[src/rtl/relay_seq_pkg.sv]
// Shared types and opcode-class decode for the relay sequencer.
package relay_seq_pkg;

   typedef enum logic [2:0] {
      CLS_MOV8  = 3'd0,
      CLS_ALU   = 3'd1,
      CLS_SETAB = 3'd2,
      CLS_LDST  = 3'd3,
      CLS_MISC  = 3'd4,
      CLS_INC   = 3'd5,
      CLS_GOTO  = 3'd6
   } instr_class_t;

   typedef enum logic [1:0] {
      IDLE   = 2'd0,
      RUN    = 2'd1,
      HALTED = 2'd2
   } seq_state_t;

   // Map the top four opcode bits onto an instruction class.
   function automatic instr_class_t decode_class(input logic [3:0] op);
      instr_class_t cls;
      cls = CLS_MOV8;
      unique case (op[3:2])
         2'b00: cls = CLS_MOV8;
         2'b01: cls = CLS_SETAB;
         2'b11: cls = CLS_GOTO;
         default: begin
            unique case (op[1:0])
               2'b00:   cls = CLS_ALU;
               2'b01:   cls = CLS_LDST;
               2'b10:   cls = CLS_MISC;
               default: cls = CLS_INC;
            endcase
         end
      endcase
      return cls;
   endfunction

endpackage

[src/rtl/relay_sequencer_param.sv]
// Parametrised relay-computer step sequencer: common fetch, per-class
// sequence lengths, single-step, run gating at boundaries and HALT/continue.
module relay_sequencer_param
   import relay_seq_pkg::*;
#(
   parameter int unsigned CTRL_W      = 24,
   parameter int unsigned OPC_W       = 4,
   parameter int unsigned FETCH_STEPS = 4,
   parameter int unsigned LEN_MOV8    = 8,
   parameter int unsigned LEN_ALU     = 8,
   parameter int unsigned LEN_SETAB   = 8,
   parameter int unsigned LEN_LDST    = 12,
   parameter int unsigned LEN_MISC    = 12,
   parameter int unsigned LEN_INC     = 14,
   parameter int unsigned LEN_GOTO    = 24,
   parameter int unsigned STEP_W      = 5
) (
   input  logic              clock,
   input  logic              reset_n,
   input  logic [OPC_W-1:0]  instruction_bits,
   input  logic              halt_instr,
   input  logic              run,
   input  logic              cont,
   input  logic              step_mode,
   input  logic              step_req,
   output logic [CTRL_W-1:0] outputState,
   output logic [STEP_W-1:0] step_count,
   output logic [2:0]        instr_class,
   output logic              instr_done,
   output logic              halted
);

   localparam logic [STEP_W-1:0] FETCH_LAST = STEP_W'(FETCH_STEPS - 1);

   // Parameter sanity: every class outlasts fetch and fits the control word.
   if (OPC_W < 4) begin : g_chk_opc
      $error("OPC_W must be at least 4");
   end
   if ((2 ** STEP_W) < CTRL_W) begin : g_chk_step
      $error("STEP_W too narrow for CTRL_W");
   end
   if (LEN_MOV8 <= FETCH_STEPS || LEN_ALU <= FETCH_STEPS || LEN_SETAB <= FETCH_STEPS ||
       LEN_LDST <= FETCH_STEPS || LEN_MISC <= FETCH_STEPS || LEN_INC <= FETCH_STEPS ||
       LEN_GOTO <= FETCH_STEPS) begin : g_chk_fetch
      $error("every LEN_* must exceed FETCH_STEPS");
   end
   if (LEN_MOV8 > CTRL_W || LEN_ALU > CTRL_W || LEN_SETAB > CTRL_W ||
       LEN_LDST > CTRL_W || LEN_MISC > CTRL_W || LEN_INC > CTRL_W ||
       LEN_GOTO > CTRL_W) begin : g_chk_ctrl
      $error("every LEN_* must be <= CTRL_W");
   end

   // Index of the final step for a class.
   function automatic logic [STEP_W-1:0] last_step(input instr_class_t c);
      logic [STEP_W-1:0] l;
      unique case (c)
         CLS_ALU:   l = STEP_W'(LEN_ALU - 1);
         CLS_SETAB: l = STEP_W'(LEN_SETAB - 1);
         CLS_LDST:  l = STEP_W'(LEN_LDST - 1);
         CLS_MISC:  l = STEP_W'(LEN_MISC - 1);
         CLS_INC:   l = STEP_W'(LEN_INC - 1);
         CLS_GOTO:  l = STEP_W'(LEN_GOTO - 1);
         default:   l = STEP_W'(LEN_MOV8 - 1);
      endcase
      return l;
   endfunction

   seq_state_t        state_q, state_d;
   logic [STEP_W-1:0] step_q, step_d;
   instr_class_t      class_q, class_d;
   logic              hflag_q, hflag_d;
   logic [CTRL_W-1:0] out_q, out_d;
   logic              done_q, done_d;
   logic              halted_q, halted_d;
   logic              adv;
   instr_class_t      dec_cls;

   assign adv     = !step_mode || step_req;
   assign dec_cls = decode_class(instruction_bits[OPC_W-1 -: 4]);

   // Next-state and registered-output computation.
   always_comb begin
      state_d = state_q;
      step_d  = step_q;
      class_d = class_q;
      hflag_d = hflag_q;
      done_d  = 1'b0;
      unique case (state_q)
         IDLE: begin
            if (run) begin
               state_d = RUN;
               step_d  = '0;
            end
         end
         RUN: begin
            if (adv) begin
               if (step_q == last_step(class_q)) begin
                  done_d = 1'b1;
                  step_d = '0;
                  if (hflag_q)   state_d = HALTED;
                  else if (!run) state_d = IDLE;
               end else begin
                  step_d = step_q + STEP_W'(1);
               end
               if (step_q == FETCH_LAST) begin
                  class_d = dec_cls;
                  hflag_d = halt_instr && (dec_cls == CLS_MISC);
               end
            end
         end
         HALTED: begin
            step_d = '0;
            if (cont) begin
               state_d = RUN;
               hflag_d = 1'b0;
            end
         end
         default: begin
            state_d = IDLE;
            step_d  = '0;
         end
      endcase
      out_d    = (state_d == RUN) ? (CTRL_W'(1) << step_d) : '0;
      halted_d = (state_d == HALTED);
   end

   // State and output registers.
   always_ff @(posedge clock or negedge reset_n) begin
      if (!reset_n) begin
         state_q  <= IDLE;
         step_q   <= '0;
         class_q  <= CLS_MOV8;
         hflag_q  <= 1'b0;
         out_q    <= '0;
         done_q   <= 1'b0;
         halted_q <= 1'b0;
      end else begin
         state_q  <= state_d;
         step_q   <= step_d;
         class_q  <= class_d;
         hflag_q  <= hflag_d;
         out_q    <= out_d;
         done_q   <= done_d;
         halted_q <= halted_d;
      end
   end

   assign outputState = out_q;
   assign step_count  = step_q;
   assign instr_class = class_q;
   assign instr_done  = done_q;
   assign halted      = halted_q;

endmodule

[config.mk]
export PLATFORM = ihp-sg13g2
export DESIGN_NAME = relay_sequencer_param
export DESIGN_NICKNAME = d
export VERILOG_FILES = /design/src/rtl/relay_seq_pkg.sv /design/src/rtl/relay_sequencer_param.sv
export SDC_FILE = /design/constraint.sdc
export NUM_CORES = 1
export LEC_CHECK = 0
export BUFFER_PORTS_ARGS = -buffer_cell sg13g2_buf_2
export CORE_ASPECT_RATIO = 0.75
export CORE_MARGIN = 20
export CORE_UTILIZATION = 49
export DETAILED_ROUTE_END_ITERATION = 10
export PLACE_DENSITY = 0.79
export SYNTH_ARGS = -nofsm -noshare
export SYNTH_HDL_FRONTEND = slang
export SYNTH_SLANG_ARGS = --single-unit
[constraint.sdc]
create_clock -name clock -period 1.15 [get_ports clock]
set_input_delay 0.115 -clock clock [delete_from_list [all_inputs] [get_ports clock]]
set_output_delay 0.115 -clock clock [all_outputs]
set_load 0.03 [all_outputs]
[ihp-sg13g2_excerpts/config.mk]
# Excerpt of ihp-sg13g2/config.mk
# The design's config.mk overrides what is set with ?=.
export DONT_USE_CELLS += \
sg13g2_lgcp_1 \
sg13g2_sighold \
sg13g2_slgcp_1 \
sg13g2_dfrbp_2
export IO_PLACER_V ?= Metal2
export IO_PLACER_H ?= Metal3
export MIN_ROUTING_LAYER    ?= Metal2
export MAX_ROUTING_LAYER    ?= Metal5
[ihp-sg13g2_excerpts/tech.lef]
# Excerpt of ihp-sg13g2/lef/sg13g2_tech.lef
LAYER Metal1
  TYPE ROUTING ;
  DIRECTION HORIZONTAL ;
  PITCH 0.42 ;
  WIDTH 0.16 ;
END Metal1
LAYER Metal2
  TYPE ROUTING ;
  DIRECTION VERTICAL ;
  PITCH 0.48 ;
  WIDTH 0.20 ;
END Metal2
LAYER Metal3
  TYPE ROUTING ;
  DIRECTION HORIZONTAL ;
  PITCH 0.42 ;
  WIDTH 0.20 ;
END Metal3
LAYER Metal4
  TYPE ROUTING ;
  DIRECTION VERTICAL ;
  PITCH 0.48 ;
  WIDTH 0.20 ;
END Metal4
LAYER Metal5
  TYPE ROUTING ;
  DIRECTION HORIZONTAL ;
  PITCH 0.42 ;
  WIDTH 0.20 ;
END Metal5
# Excerpt of ihp-sg13g2/lef/sg13g2_stdcell.lef
SITE CoreSite
  CLASS CORE ;
  SIZE 0.48 BY 3.78 ;
END CoreSite
[ihp-sg13g2_excerpts/setRC.tcl]
# Excerpt of ihp-sg13g2/setRC.tcl
# kohm/um and pF/um, for estimates until the routed wires are extracted.
set_layer_rc -layer Metal2 -resistance 2.53519E-03 -capacitance 1.69121E-04
set_layer_rc -layer Metal3 -resistance 1.54329E-03 -capacitance 1.82832E-04
set_layer_rc -layer Metal4 -resistance 6.31424E-04 -capacitance 1.66454E-04
set_layer_rc -layer Metal5 -resistance 6.84051E-04 -capacitance 8.57431E-05
set_wire_rc -signal -resistance 2.07259E-03 -capacitance 1.73072E-04
set_wire_rc -clock -resistance 2.48603E-03 -capacitance 1.44812E-04
[ihp-sg13g2_excerpts/cells.lib]
/* An excerpt, not the whole library; the values are those that the flow read. It holds, for a
   selection of cell families, the type with the most total area after synthesis of the first run.
   Some cells of the worst setup path after layout of the first run are included. Delay tables are
   given for some arcs of that path, cut to the rows and columns near its slews and loads. Where
   several tables fit an arc's edges, the slowest sets its delay; tables that set no delay on this
   path are left out. Other cells, attributes and tables are omitted. */
/* ihp-sg13g2/lib/sg13g2_stdcell_typ_1p20V_25C.lib */
library (sg13g2_stdcell_typ_1p20V_25C) {
  delay_model : table_lookup;
  capacitive_load_unit (1,pf);
  leakage_power_unit : "1pW";
  time_unit : "1ns";
  voltage_unit : "1V";
  nom_temperature : 25;
  nom_voltage : 1.2;
  operating_conditions (sg13g2_stdcell_typ_1p20V_25C) {
    process : 1;
    temperature : 25;
    voltage : 1.2;
  }
  lu_table_template (TIMING_DELAY_7x7ds1) {
    variable_1 : input_net_transition;
    variable_2 : total_output_net_capacitance;
  }
  cell (sg13g2_a21oi_1) {
    area : 9.072;
    cell_leakage_power : 114.477;
    pin (Y) {
      direction : "output";
      function : "!((A1*A2)+B1)";
    }
    pin (A1) {
      direction : "input";
      capacitance : 0.00301392;
    }
    pin (A2) {
      direction : "input";
      capacitance : 0.00304949;
    }
    pin (B1) {
      direction : "input";
      capacitance : 0.00287829;
    }
  }
  cell (sg13g2_a22oi_1) {
    area : 10.8486;
    pin (Y) {
      direction : "output";
      function : "!((A1*A2)+(B1*B2))";
      timing () {
        related_pin : "A2";
        timing_sense : negative_unate;
        timing_type : combinational;
        when : "(A1 * B1)";
        cell_rise (TIMING_DELAY_7x7ds1) {
          index_1 ("0.0186, 0.0966, 0.174");
          index_2 ("0.001, 0.0234");
          values ( \
            "0.0613914, 0.19217", \
            "0.0914372, 0.225951", \
            "0.110246, 0.254308" \
          );
        }
      }
    }
    pin (A1) {
      direction : "input";
      capacitance : 0.00310361;
    }
    pin (A2) {
      direction : "input";
      capacitance : 0.00309569;
    }
    pin (B1) {
      direction : "input";
      capacitance : 0.00303787;
    }
    pin (B2) {
      direction : "input";
      capacitance : 0.00301539;
    }
  }
  cell (sg13g2_and2_1) {
    area : 9.072;
    pin (X) {
      direction : "output";
      function : "(A*B)";
      timing () {
        related_pin : "B";
        timing_sense : positive_unate;
        timing_type : combinational;
        cell_fall (TIMING_DELAY_7x7ds1) {
          index_1 ("0.0186, 0.0966, 0.174");
          index_2 ("0.001, 0.0234");
          values ( \
            "0.0614448, 0.117965", \
            "0.0973659, 0.155017", \
            "0.120862, 0.179861" \
          );
        }
      }
    }
    pin (A) {
      direction : "input";
      capacitance : 0.00254256;
    }
    pin (B) {
      direction : "input";
      capacitance : 0.00253612;
    }
  }
  cell (sg13g2_buf_8) {
    area : 23.5872;
    pin (X) {
      direction : "output";
      function : "A";
      timing () {
        related_pin : "A";
        timing_sense : positive_unate;
        timing_type : combinational;
        cell_fall (TIMING_DELAY_7x7ds1) {
          index_1 ("0.0186, 0.0966");
          index_2 ("0.001, 0.1872");
          values ( \
            "0.0630408, 0.128584", \
            "0.100198, 0.166951" \
          );
        }
      }
    }
    pin (A) {
      direction : "input";
      capacitance : 0.00856578;
    }
  }
  cell (sg13g2_dfrbpq_1) {
    area : 48.9888;
    cell_leakage_power : 510.516;
    pin (Q) {
      direction : "output";
      function : "IQ";
    }
    pin (CLK) {
      direction : "input";
      capacitance : 0.00276968;
    }
    pin (D) {
      direction : "input";
      capacitance : 0.00141962;
    }
    pin (RESET_B) {
      direction : "input";
      capacitance : 0.00508666;
    }
    ff (IQ,IQN) {
      clear : "RESET_B'";
      clocked_on : "CLK";
      next_state : "D";
    }
  }
  cell (sg13g2_dfrbpq_2) {
    area : 50.8032;
    pin (Q) {
      direction : "output";
      function : "IQ";
      timing () {
        related_pin : "CLK";
        timing_sense : non_unate;
        timing_type : rising_edge;
        cell_fall (TIMING_DELAY_7x7ds1) {
          index_1 ("0.0186, 0.0966, 0.174");
          index_2 ("0.001, 0.0468, 0.078");
          values ( \
            "0.166796, 0.229169, 0.264228", \
            "0.204373, 0.266674, 0.301771", \
            "0.229688, 0.291984, 0.327085" \
          );
        }
      }
    }
    pin (CLK) {
      direction : "input";
      capacitance : 0.00277906;
    }
    pin (D) {
      direction : "input";
      capacitance : 0.00142328;
    }
    pin (RESET_B) {
      direction : "input";
      capacitance : 0.00513072;
    }
    ff (IQ,IQN) {
      clear : "RESET_B'";
      clocked_on : "CLK";
      next_state : "D";
    }
  }
  cell (sg13g2_nand3_1) {
    area : 9.072;
    cell_leakage_power : 87.1848;
    pin (Y) {
      direction : "output";
      function : "!(A*B*C)";
    }
    pin (A) {
      direction : "input";
      capacitance : 0.00287977;
    }
    pin (B) {
      direction : "input";
      capacitance : 0.00300949;
    }
    pin (C) {
      direction : "input";
      capacitance : 0.00297917;
    }
  }
  cell (sg13g2_nor2b_1) {
    area : 9.072;
    cell_leakage_power : 130.258;
    pin (Y) {
      direction : "output";
      function : "!(A+!B_N)";
    }
    pin (A) {
      direction : "input";
      capacitance : 0.00292348;
    }
    pin (B_N) {
      direction : "input";
      capacitance : 0.00226593;
    }
  }
  cell (sg13g2_o21ai_1) {
    area : 9.072;
    cell_leakage_power : 126.64;
    pin (Y) {
      direction : "output";
      function : "!((A1+A2)*B1)";
      timing () {
        related_pin : "A1";
        timing_sense : negative_unate;
        timing_type : combinational;
        cell_fall (TIMING_DELAY_7x7ds1) {
          index_1 ("0.0966, 0.174");
          index_2 ("0.001, 0.0234");
          values ( \
            "0.0732122, 0.176555", \
            "0.089886, 0.206298" \
          );
        }
      }
    }
    pin (A1) {
      direction : "input";
      capacitance : 0.00337155;
    }
    pin (A2) {
      direction : "input";
      capacitance : 0.0033406;
    }
    pin (B1) {
      direction : "input";
      capacitance : 0.00320963;
    }
  }
  cell (sg13g2_or3_2) {
    area : 14.5152;
    pin (X) {
      direction : "output";
      function : "(A+B+C)";
      timing () {
        related_pin : "B";
        timing_sense : positive_unate;
        timing_type : combinational;
        cell_fall (TIMING_DELAY_7x7ds1) {
          index_1 ("0.0186, 0.0966");
          index_2 ("0.001, 0.0468");
          values ( \
            "0.162252, 0.253196", \
            "0.19095, 0.282222" \
          );
        }
      }
    }
    pin (A) {
      direction : "input";
      capacitance : 0.00258569;
    }
    pin (B) {
      direction : "input";
      capacitance : 0.00252154;
    }
    pin (C) {
      direction : "input";
      capacitance : 0.00239671;
    }
  }
}
* Cells and area after synthesis of the first run, for the excerpt's cell types
Instances and area:
- dfrbpq_1 | number 36, total area 1763.6 µm²
- o21ai_1 | number 18, total area 163.3 µm²
- nor2b_1 | number 15, total area 136.1 µm²
- nand3_1 | number 11, total area 99.8 µm²
- a21oi_1 | number 8, total area 72.6 µm²
- and2_1 | number 8, total area 72.6 µm²
- a22oi_1 | number 4, total area 43.4 µm²
- buf_8 | number 1, total area 23.6 µm²
- other types (25) | number 93, total area 929.0 µm²
- all cells | number 194, total area 3303.9 µm²

* Slew, load and delay along the final worst setup path of the first run
With extracted wires. A load is pins plus wire; the timer also models wire resistance, so a delay can differ from the table's value at that load.
Launch: path kind register to register, launch clock arrival 0.2203 ns
Arcs:
- dfrbpq_2 | timing arc CLK -> Q, edges rise -> fall, input wire delay 0.0000 ns, input slew 0.0386 ns, fanout 5, output load 0.0236 pF, arc delay 0.2070 ns
- buf_1 | timing arc A -> X, edges fall -> fall, input wire delay 0.0003 ns, input slew 0.0487 ns, fanout 2, output load 0.0118 pF, arc delay 0.0922 ns
- and2_1 | timing arc B -> X, edges fall -> fall, input wire delay 0.0002 ns, input slew 0.0457 ns, fanout 1, output load 0.0054 pF, arc delay 0.0852 ns
- a22oi_1 | timing arc A2 -> Y, edges fall -> rise, input wire delay 0.0000 ns, input slew 0.0285 ns, fanout 2, output load 0.0122 pF, arc delay 0.1310 ns
- o21ai_1 | timing arc A1 -> Y, edges rise -> fall, input wire delay 0.0001 ns, input slew 0.1362 ns, fanout 2, output load 0.0073 pF, arc delay 0.1128 ns
- buf_2 | timing arc A -> X, edges fall -> fall, input wire delay 0.0001 ns, input slew 0.0714 ns, fanout 3, output load 0.0180 pF, arc delay 0.1087 ns
- and4_2 | timing arc C -> X, edges fall -> fall, input wire delay 0.0003 ns, input slew 0.0406 ns, fanout 4, output load 0.0180 pF, arc delay 0.1219 ns
- or3_2 | timing arc B -> X, edges fall -> fall, input wire delay 0.0001 ns, input slew 0.0446 ns, fanout 3, output load 0.0169 pF, arc delay 0.2034 ns
- buf_8 | timing arc A -> X, edges fall -> fall, input wire delay 0.0002 ns, input slew 0.0607 ns, fanout 6, output load 0.0418 pF, arc delay 0.0974 ns
- nor3_2 | timing arc C -> Y, edges fall -> rise, input wire delay 0.0004 ns, input slew 0.0313 ns, fanout 1, output load 0.0072 pF, arc delay 0.0784 ns
End of the path: data arrival time 1.4601 ns, data required time 1.2364 ns, slack -0.2236 ns

==> metrics.txt, run 1 <==
status=complete, but fails checks; failing checks=setup timing; Crit Path Max Fanout=6; root buffer cell=buf_4; die area=14,980 sq um; Detailed Place HPWL=a little under 6000 um; final setup vio count=29; Final Power=6.237 mW; vias in the first global route=1,933; WP data required=1.24 ns; Routability Congestion=0.5203; Slew Viols, Final=0; setup TNS=-5.441 ns; Reg2Reg Launch Point=step_count[1]$_DFF_PN0_; nets@finish=351; core footprint=6434 sq um; Die W=134.8 um; top cells by area in the synthesized netlist=dfrbpq_1, o21ai_1, nor2b_1, nor3_1, nand3_1; Detailed Routing Iterations Pass 1=4; hold path endpoint=halted$_DFF_PN0_; # Taps=0; Static Leakage=138.3 nW; worst hold margin=0.05895 ns; routed length on Metal2=between 4000 and 5000 um; Post-Synthesis Cells=194; starting DRC count in detailed routing=around 180; Top FF cell, synth=dfrbpq_1; R2R Setup Slk=-0.22 ns; drt drc=0; CP endpoint kind=register; Final ANT Viol Nets=0; DP Worst Slack=-0.1694 ns; crit start category=register; Bufs on Longest Clock Path=2; hold_buf cts=0; grt ovf=0; max-fanout violation count=0; R2R cell count=9; routed wire length=a little over 8000 um; pwr/cell area=1302 nW/um^2; unrepaired setup endpoints after global routing=yes; crit share post-route=1.194; leading area contributor after synthesis=dfrbpq_1; mean post-synth cell area=roughly 17 sq um; Sink Count=36; top-count cell post-synth=dfrbpq_1; via count=1,991; Crit Path Class=register to register; vias per cell=5.771; share of the synthesized area in the top cell type=0.5338; clock skew=0.006616 ns; placed cells=311; max cap viols=0; #FFs+latches synth=36; diode count=0; hold_sp=cont; fmax=0.7280 GHz; slack of the critical path=-0.2236 ns; Final Core Density=0.7445; time the worst path needs with I/O delays and setup=roughly 1.4 ns; share of layout cells above drive strength 1=0.3362; Clock Pin Slew Worst Setup and Hold Paths=0.04 ns; top cells by count, synth=dfrbpq_1, o21ai_1, nor2b_1; maximum VDD drop=11,260 uV; Hold Crit Class=input port to register; I/O pins=45; Placement Cell Area=4264 sq um; CTS Buf Count=9; CP arrival=1.46 ns; filler instances=279; post-synthesis sequential area ratio=0.5338; post-synth cell types=33; Initial Util=0.5135; depth of the CTS H-tree=3; first-pass GRT wire length=12,390 um; Die Span Y=~110 um; largest net degree at the start of global routing=9; final instance area=4790 sq um; Routed wire per std cell=23.68 um; Metal4 routed WL=433 um; Least-Margin Pin Slew=0.2168 ns; port bufs=44; hold depth=2; syn nets=205; relative slew slack=0.9135; GRT Overall Usage=0.07631; Metal3 Wirelength=3611 um; area grow syn2layout=44.98%; initial antenna violation count=0; count of final hold-check violations=0; fin cells=345; Post-Syn Area=3304 sq um; Clk Latency, worst-skew pair=~0.22 ns; Cell Rows=18; YS warnings=1; CTS tree=built; worst reg2reg path endpoint=outputState[15]$_DFF_PN0_
registers in the layout (all words and copies together) (netlist names):
register and count:
step_count 5, instr_class 3, halted 1, outputState 24
hflag_q 1, state_q 1, instr_done 1
worst max path at each step:
stage | from | to | slack (ns) | cells after the start
6_report | step_count[1]$_DFF_PN0_ | outputState[15]$_DFF_PN0_ | -0.22 | 9
3_3_place_gp | step_count[1]$_DFF_PN0_ | outputState[22]$_DFF_PN0_ | -0.11 | 7
5_1_grt | instr_class[1]$_DFFE_PN0P_ | outputState[3]$_DFF_PN0_ | -0.33 | 8
4_1_cts | instr_class[1]$_DFFE_PN0P_ | outputState[3]$_DFF_PN0_ | -0.16 | 9
2_1_floorplan | instr_class[1]$_DFFE_PN0P_ | outputState[1]$_DFF_PN0_ | -0.16 | 8
3_5_place_dp | instr_class[1]$_DFFE_PN0P_ | outputState[12]$_DFF_PN0_ | -0.17 | 8
where the power goes:
part	switching [mW]	internal [mW]
logic	1.83	1.43
registers	0.141	2.24
clock network	0.281	0.326
routing by layer:
metal,vias to the layer above,share of wire,GRT usage
Metal1,1012,-,-
Metal4,6,0.053,0.002528
Metal3,85,0.44,0.1243
Metal2,888,0.50,0.1845
Metal5,-,0.0065,0.0009761
layout make-up:
class,count,area (sq um),area share
clock buffers,12,152.4,0.03182
clock inverters,4,21.77,0.004545
inverters,7,43.55,0.009091
multi-input cells,143,1535,0.3205
flip-flops and latches,36,1780,0.3716
repair buffers,143,1257,0.2625
layout by cell type, fill, tap and decap left out, drive strengths merged:
cell,n
a21o,3
a21oi,8
a221oi,2
a22oi,4
and2,8
and3,2
and4,3
buf,155
dfrbpq,36
inv,11
mux2,2
nand2,11
nand2b,9
nand3,11
nand3b,5
nand4,6
nor2,13
nor2b,16
nor3,14
nor4,2
o21ai,18
or2,2
or3,2
or4,1
xnor2,1
logic make-up (layout without fill, tap and decap cells):
group | count (synthesis) | count (layout) | share of synthesized area
xor+xnor | 1 | 1 | 0.004393
flops | 36 | 36 | 0.5338
compound gates | 35 | 35 | 0.1048
simple gates | 105 | 105 | 0.3020
buf+inv | 15 | 166 | 0.04393
mux | 2 | 2 | 0.01098
critical path, stage by stage (launching register included):
cell      delay (ns)
dfrbpq_2        0.21
buf_1           0.09
and2_1          0.09
a22oi_1         0.13
o21ai_1         0.11
buf_2           0.11
and4_2          0.12
or3_2           0.20
buf_8           0.10
nor3_2          0.08
repair_timing:
action / CTS / global route
setup buffers: 11 / 10
pin swaps: 18 / 19
hold endpoints to repair: 0 / 0
gates resized for setup: 16 / 22
setup endpoints to repair: 32 / 35
(Power assumes the default switching activity.)
==> run 2, diff against run 1 <==
- CORE_UTILIZATION: 49 -> 50
- CTS_BUF_LIST: unset -> sg13g2_buf_4
- CTS_CLUSTER_DIAMETER: unset -> 80
- PLACE_DENSITY: 0.79 -> 0.84
==> metrics.txt, run 2 (same netlist as run 1, synthesis figures left out) <==
CTS tree=built; count of final hold-check violations=0 (unchanged); pwr/cell area=1281 nW/um^2 (-1.6%); Routed wire per std cell=22.87 um (-3.4%); hold_buf cts=0 (unchanged); share of layout cells above drive strength 1=0.3284 (-0.007830); area grow syn2layout=41.13%; Crit Path Max Fanout=8 (+2); final setup vio count=29 (unchanged); nets@finish=344 (-2.0%); CP endpoint kind=register; core footprint=6015 sq um (-6.5%); Static Leakage=117.5 nW (-15%); max cap viols=0 (unchanged); # Taps=0 (unchanged); critical path, cell by cell=buf_8, nor2b_2, a22oi_1, o21ai_1, buf_2, and4_1, or3_2, buf_1, nor3_2; WP data required=1.26 ns (+0.02 ns); grt ovf=0 (unchanged); I/O pins=45 (unchanged); Cell Rows=17 (-1); Bufs on Longest Clock Path=2 (unchanged); Worst path top cell family by delay=simple AND/OR/NAND/NOR gates; failing checks=setup timing; crit share post-route=1.205 (+0.01062); final instance area=4663 sq um (-2.7%); Detailed Routing Iterations Pass 1=4 (unchanged); Routability Congestion=0.5014 (-3.6%); unrepaired setup endpoints after global routing=yes; Die W=133.9 um (-0.71%); vias in the first global route=1,833 (-5.2%); largest net degree at the start of global routing=9 (unchanged); Initial Util=0.5493 (+0.03578); drt drc=0 (unchanged); Least-Margin Pin Slew=0.2455 ns (+0.02872 ns); Detailed Place HPWL=5734 um (-3.1%); global-route track usage on Metal4=0.0009527 (-0.001575); Placement Cell Area=4257 sq um (-0.17%); root buffer cell=buf_4; Sink Count=36 (unchanged); slack of the critical path=-0.2358 ns (-0.01221 ns); GRT Overall Usage=0.07001 (-0.006296); CP arrival=1.50 ns (+0.04 ns); Die Span Y=110.4 um (-0.64%); port bufs=44 (unchanged); commonest non-fill, non-tap cell in the layout=buf_1; Metal3 GRT Util=0.1114 (-0.01290); Crit-path slowest cell=dfrbpq_2; WP buf/inv=3 (unchanged); relative slew slack=0.9021 (-0.01145); first-pass GRT wire length=11,420 um (-7.8%); max-fanout violation count=0 (unchanged); status=complete, but fails checks; Hold Crit Class=input port to register; time the worst path needs with I/O delays and setup=1.386 ns (+0.01221 ns); starting DRC count in detailed routing=183 (+4.6%); diode count=0 (unchanged); Slew Viols, Final=0 (unchanged); vias per cell=5.686 (-1.5%); die area=14,780 sq um (-1.3%); CTS Buf Count=9 (unchanged); maximum VDD drop=17,710 uV (+57%); DP Worst Slack=-0.1604 ns (+0.008986 ns); routed wire length=7731 um (-5.4%); Clock Pin Slew Worst Setup and Hold Paths=0.05 ns (about the same); worst hold margin=0.04351 ns (-0.01544 ns); Metal2 Use GR=0.1753 (-0.009224); via count=1,922 (-3.5%); Crit Path Class=register to register; initial antenna violation count=0 (unchanged); R2R Setup Slk=-0.24 ns (about the same); grt peak-use layer=Metal2; max FFs per register=24 (unchanged); crit-path max cell delay=0.23 ns (+0.02 ns); depth of the CTS H-tree=3 (unchanged); Clk Latency, worst-skew pair=0.23 ns (about the same); clock skew=0.007492 ns (+0.0008764 ns); commonest non-fill, non-tap cells in the layout=buf_1, buf_2, dfrbpq_1; fmax=0.7216 GHz (-0.88%); Final ANT Viol Nets=0 (unchanged); crit start category=register
[run 2: final timing paths]
path                                            startpoint                        end  cells after the start
worst max-delay path            instr_class[1]$_DFFE_PN0P_  outputState[15]$_DFF_PN0_                      9
worst min register to register         hflag_q$_DFFE_PN0P_           halted$_DFF_PN0_                      2
worst min-delay path                                  cont           halted$_DFF_PN0_                      2
max in group asynchronous                          reset_n   outputState[7]$_DFF_PN0_                      2
worst max register to register  instr_class[1]$_DFFE_PN0P_  outputState[15]$_DFF_PN0_                      9
min in group asynchronous                          reset_n  outputState[15]$_DFF_PN0_                      1
[run 2: area by class of cell]
| class | count | area (sq um) |
|---|---|---|
| Multi-Input combinational cell | 143 | 1530 |
| Sequential cell | 36 | 1780 |
| Clock buffer | 9 | 130.6 |
| Clock inverter | 7 | 38.10 |
| Inverter | 7 | 43.55 |
| Fill cell | 255 | 1352 |
| Timing Repair Buffer | 136 | 1141 |
[run 2: repair_timing]
item	4_1_cts	5_1_grt
setup buffers	4	8
resized for setup	11	22
hold endpoints to repair	0	0
endpoints found under the setup margin	28	35
pin swaps	9	15
[run 2: where the power goes]
group	switching (mW)	internal [mW]
Sequential	0.137	2.24
Clock	0.299	0.305
Combinational	1.70	1.30
Total	2.13	3.84
[run 2: worst reg2reg max path, delay by kind of cell, from the launching register on]
kind	cells	stage delay [ns]
AND/OR/NAND/NOR	4	0.50
AO/OA/AOI/OAI	2	0.24
buffers and inverters	3	0.31
flip-flops	1	0.23
[run 2: per-stage QoR]
stage	total power, mW	TNS [ns]	util	std cells
after floorplan	4.051	-1.229	-	194
after global placement	4.919	-1.881	0.7077	311
after detailed placement	4.981	-3.108	0.7077	311
after CTS	5.679	-2.667	0.7481	330
after global routing	6.308	-6.215	0.7753	338
final	5.974	-4.635	0.7753	338
[run 2: routing by layer]
layer / wire (um) / vias to the layer above
Metal5: 0 / -
Metal4: 423 / 0
Metal3: 3300 / 86
Metal2: 4007 / 843
Metal1: - / 993
==> run 3, diff against run 2 <==
- GPL_TIMING_DRIVEN: unset -> 0
==> metrics.txt, run 3 (same netlist as run 1, synthesis figures left out) <==
first-pass GRT wire length=14,050 um (+23%); hold_buf cts=0 (unchanged); die area=14,780 sq um (unchanged); # Taps=0 (unchanged); Die W=133.9 um (unchanged); Clock Pin Slew Worst Setup and Hold Paths=0.04 ns (about the same); root buffer cell=buf_4; fmax=0.6699 GHz (-7.2%); Crit Path Class=register to register; CP endpoint kind=register; clock skew=0.01008 ns (+0.002591 ns); nets@finish=339 (-1.5%); Detailed Place HPWL=5426 um (-5.4%); Routed wire per std cell=31.23 um (+37%); crit share post-route=1.298 (+0.09294); I/O pins=45 (unchanged); max cap viols=0 (unchanged); core footprint=6015 sq um (unchanged); time the worst path needs with I/O delays and setup=1.493 ns (+0.1069 ns); grt ovf=0 (unchanged); Hold Crit Class=input port to register; Final Core Density=0.8169 (+0.04163); Final ANT Viol Nets=0 (unchanged); initial antenna violation count=0 (unchanged); Metal4 routed WL=1545 um (+270%); failing checks=setup timing; crit-path max cell delay=0.21 ns (-0.02 ns); CP arrival=1.58 ns (+0.08 ns); Crit Path Max Fanout=4 (-4); Routability Congestion=0.4942 (-1.4%); commonest non-fill, non-tap cell in the layout=buf_2; routed wire length=10,400 um (+35%); setup TNS=-7.757 ns (-3.121 ns); depth of the CTS H-tree=3 (unchanged); via count=2,278 (+19%); routed length on Metal2=4663 um (+16%); Metal3 Wirelength=4096 um (+24%); Crit-path slowest cell=dfrbpq_2; largest net degree at the start of global routing=9 (unchanged); pwr/cell area=1375 nW/um^2 (+7.4%); status=complete, but fails checks; vias in the first global route=2,013 (+9.8%); area grow syn2layout=48.71%; critical path, cell by cell=buf_8, nand3b_1, o21ai_1, buf_1, buf_1, buf_1, buf_1, nor3_2, a21oi_2, buf_2, a21oi_2, buf_1, nor3_2; vias per cell=6.841 (+20%); commonest non-fill, non-tap cells in the layout=buf_2, buf_1, dfrbpq_1; relative slew slack=0.8889 (-0.01316); Bufs on Longest Clock Path=2 (unchanged); Least-Margin Pin Slew=0.2785 ns (+0.03300 ns); max FFs per register=24 (unchanged); CTS Buf Count=9 (unchanged); crit start category=register; port bufs=44 (unchanged); maximum VDD drop=7701 uV (-57%); slack of the critical path=-0.3427 ns (-0.1069 ns); starting DRC count in detailed routing=333 (+82%); unrepaired setup endpoints after global routing=yes; Cell Rows=17 (unchanged); GRT Overall Usage=0.08760 (+0.01759); final setup vio count=32 (+10%); count of final hold-check violations=0 (unchanged); Crit path top cell by count=buf_1; Static Leakage=114.4 nW (-2.6%); Initial Util=0.5493 (unchanged); Die Span Y=110.4 um (unchanged); CTS tree=built; Detailed Routing Iterations Pass 1=4 (unchanged); filler instances=216 (-15%); Sink Count=36 (unchanged); DP Worst Slack=-0.5597 ns (-0.3993 ns); WP data required=1.24 ns (-0.02 ns); Slew Viols, Final=0 (unchanged); max-fanout violation count=0 (unchanged); drt drc=0 (unchanged); diode count=0 (unchanged); share of layout cells above drive strength 1=0.4084 (+0.08001); Clk Latency, worst-skew pair=0.23 ns (about the same)
## run 3: metal layers
metal   vias to the layer above  track usage  share of wire
Metal2                     1011       0.2274           0.45
Metal4                       18     0.009844           0.15
Metal1                      986            -              -
Metal5                        -            0         0.0092
Metal3                      263       0.1267           0.39
## run 3: cell type report
class | instances | area [sq um] | area share
flip-flops and latches | 36 | 1782 | 0.3626
multi-input cells | 143 | 1568 | 0.3191
repair buffers | 126 | 1245 | 0.2533
clock buffers | 9 | 130.6 | 0.02659
plain buffers | 5 | 94.35 | 0.01920
inverters | 7 | 56.25 | 0.01145
clock inverters | 7 | 38.10 | 0.007755
## run 3: metrics by stage
step	total power [mW]	hold WS [ns]	instances	area, sq um
2_1_floorplan	4.051	0.1966	194	3387
3_3_place_gp	4.644	0.2760	238	3787
3_5_place_dp	4.761	0.2876	252	3888
4_1_cts	6.123	0.04587	319	4728
5_1_grt	7.029	0.04375	333	4913
6_report	6.757	0.05016	333	4913
## run 3: worst paths after layout
path	startpoint	to	slack (ns)	depth (start not counted)
min in group asynchronous	reset_n	step_count[1]$_DFF_PN0_	0.31	2
hold reg to reg	hflag_q$_DFFE_PN0P_	halted$_DFF_PN0_	0.33	2
max in group asynchronous	reset_n	outputState[11]$_DFF_PN0_	0.29	4
hold / removal	cont	halted$_DFF_PN0_	0.05	2
setup reg to reg	instr_class[2]$_DFFE_PN0P_	outputState[15]$_DFF_PN0_	-0.34	13
setup / recovery	instr_class[2]$_DFFE_PN0P_	outputState[15]$_DFF_PN0_	-0.34	13
## run 3: where the power goes
group | internal (mW) | switching, mW | total (mW)
combinational | 1.65 | 2.10 | 3.75
sequential | 2.24 | 0.139 | 2.38
clock | 0.305 | 0.326 | 0.631
## run 3: critical path, delay by kind of cell, from the launching register on
family                 cells  cell delay, ns
AO/OA/AOI/OAI              3            0.25
buffers and inverters      7            0.65
flip-flops                 1            0.21
AND/OR/NAND/NOR            3            0.26
## run 3: repair_timing
action | CTS | global route
setup buffers | 53 | 21
gates resized for setup | 57 | 30
pin swaps | 32 | 26
gates cloned | 0 | 0
endpoints found under the setup margin | 36 | 36
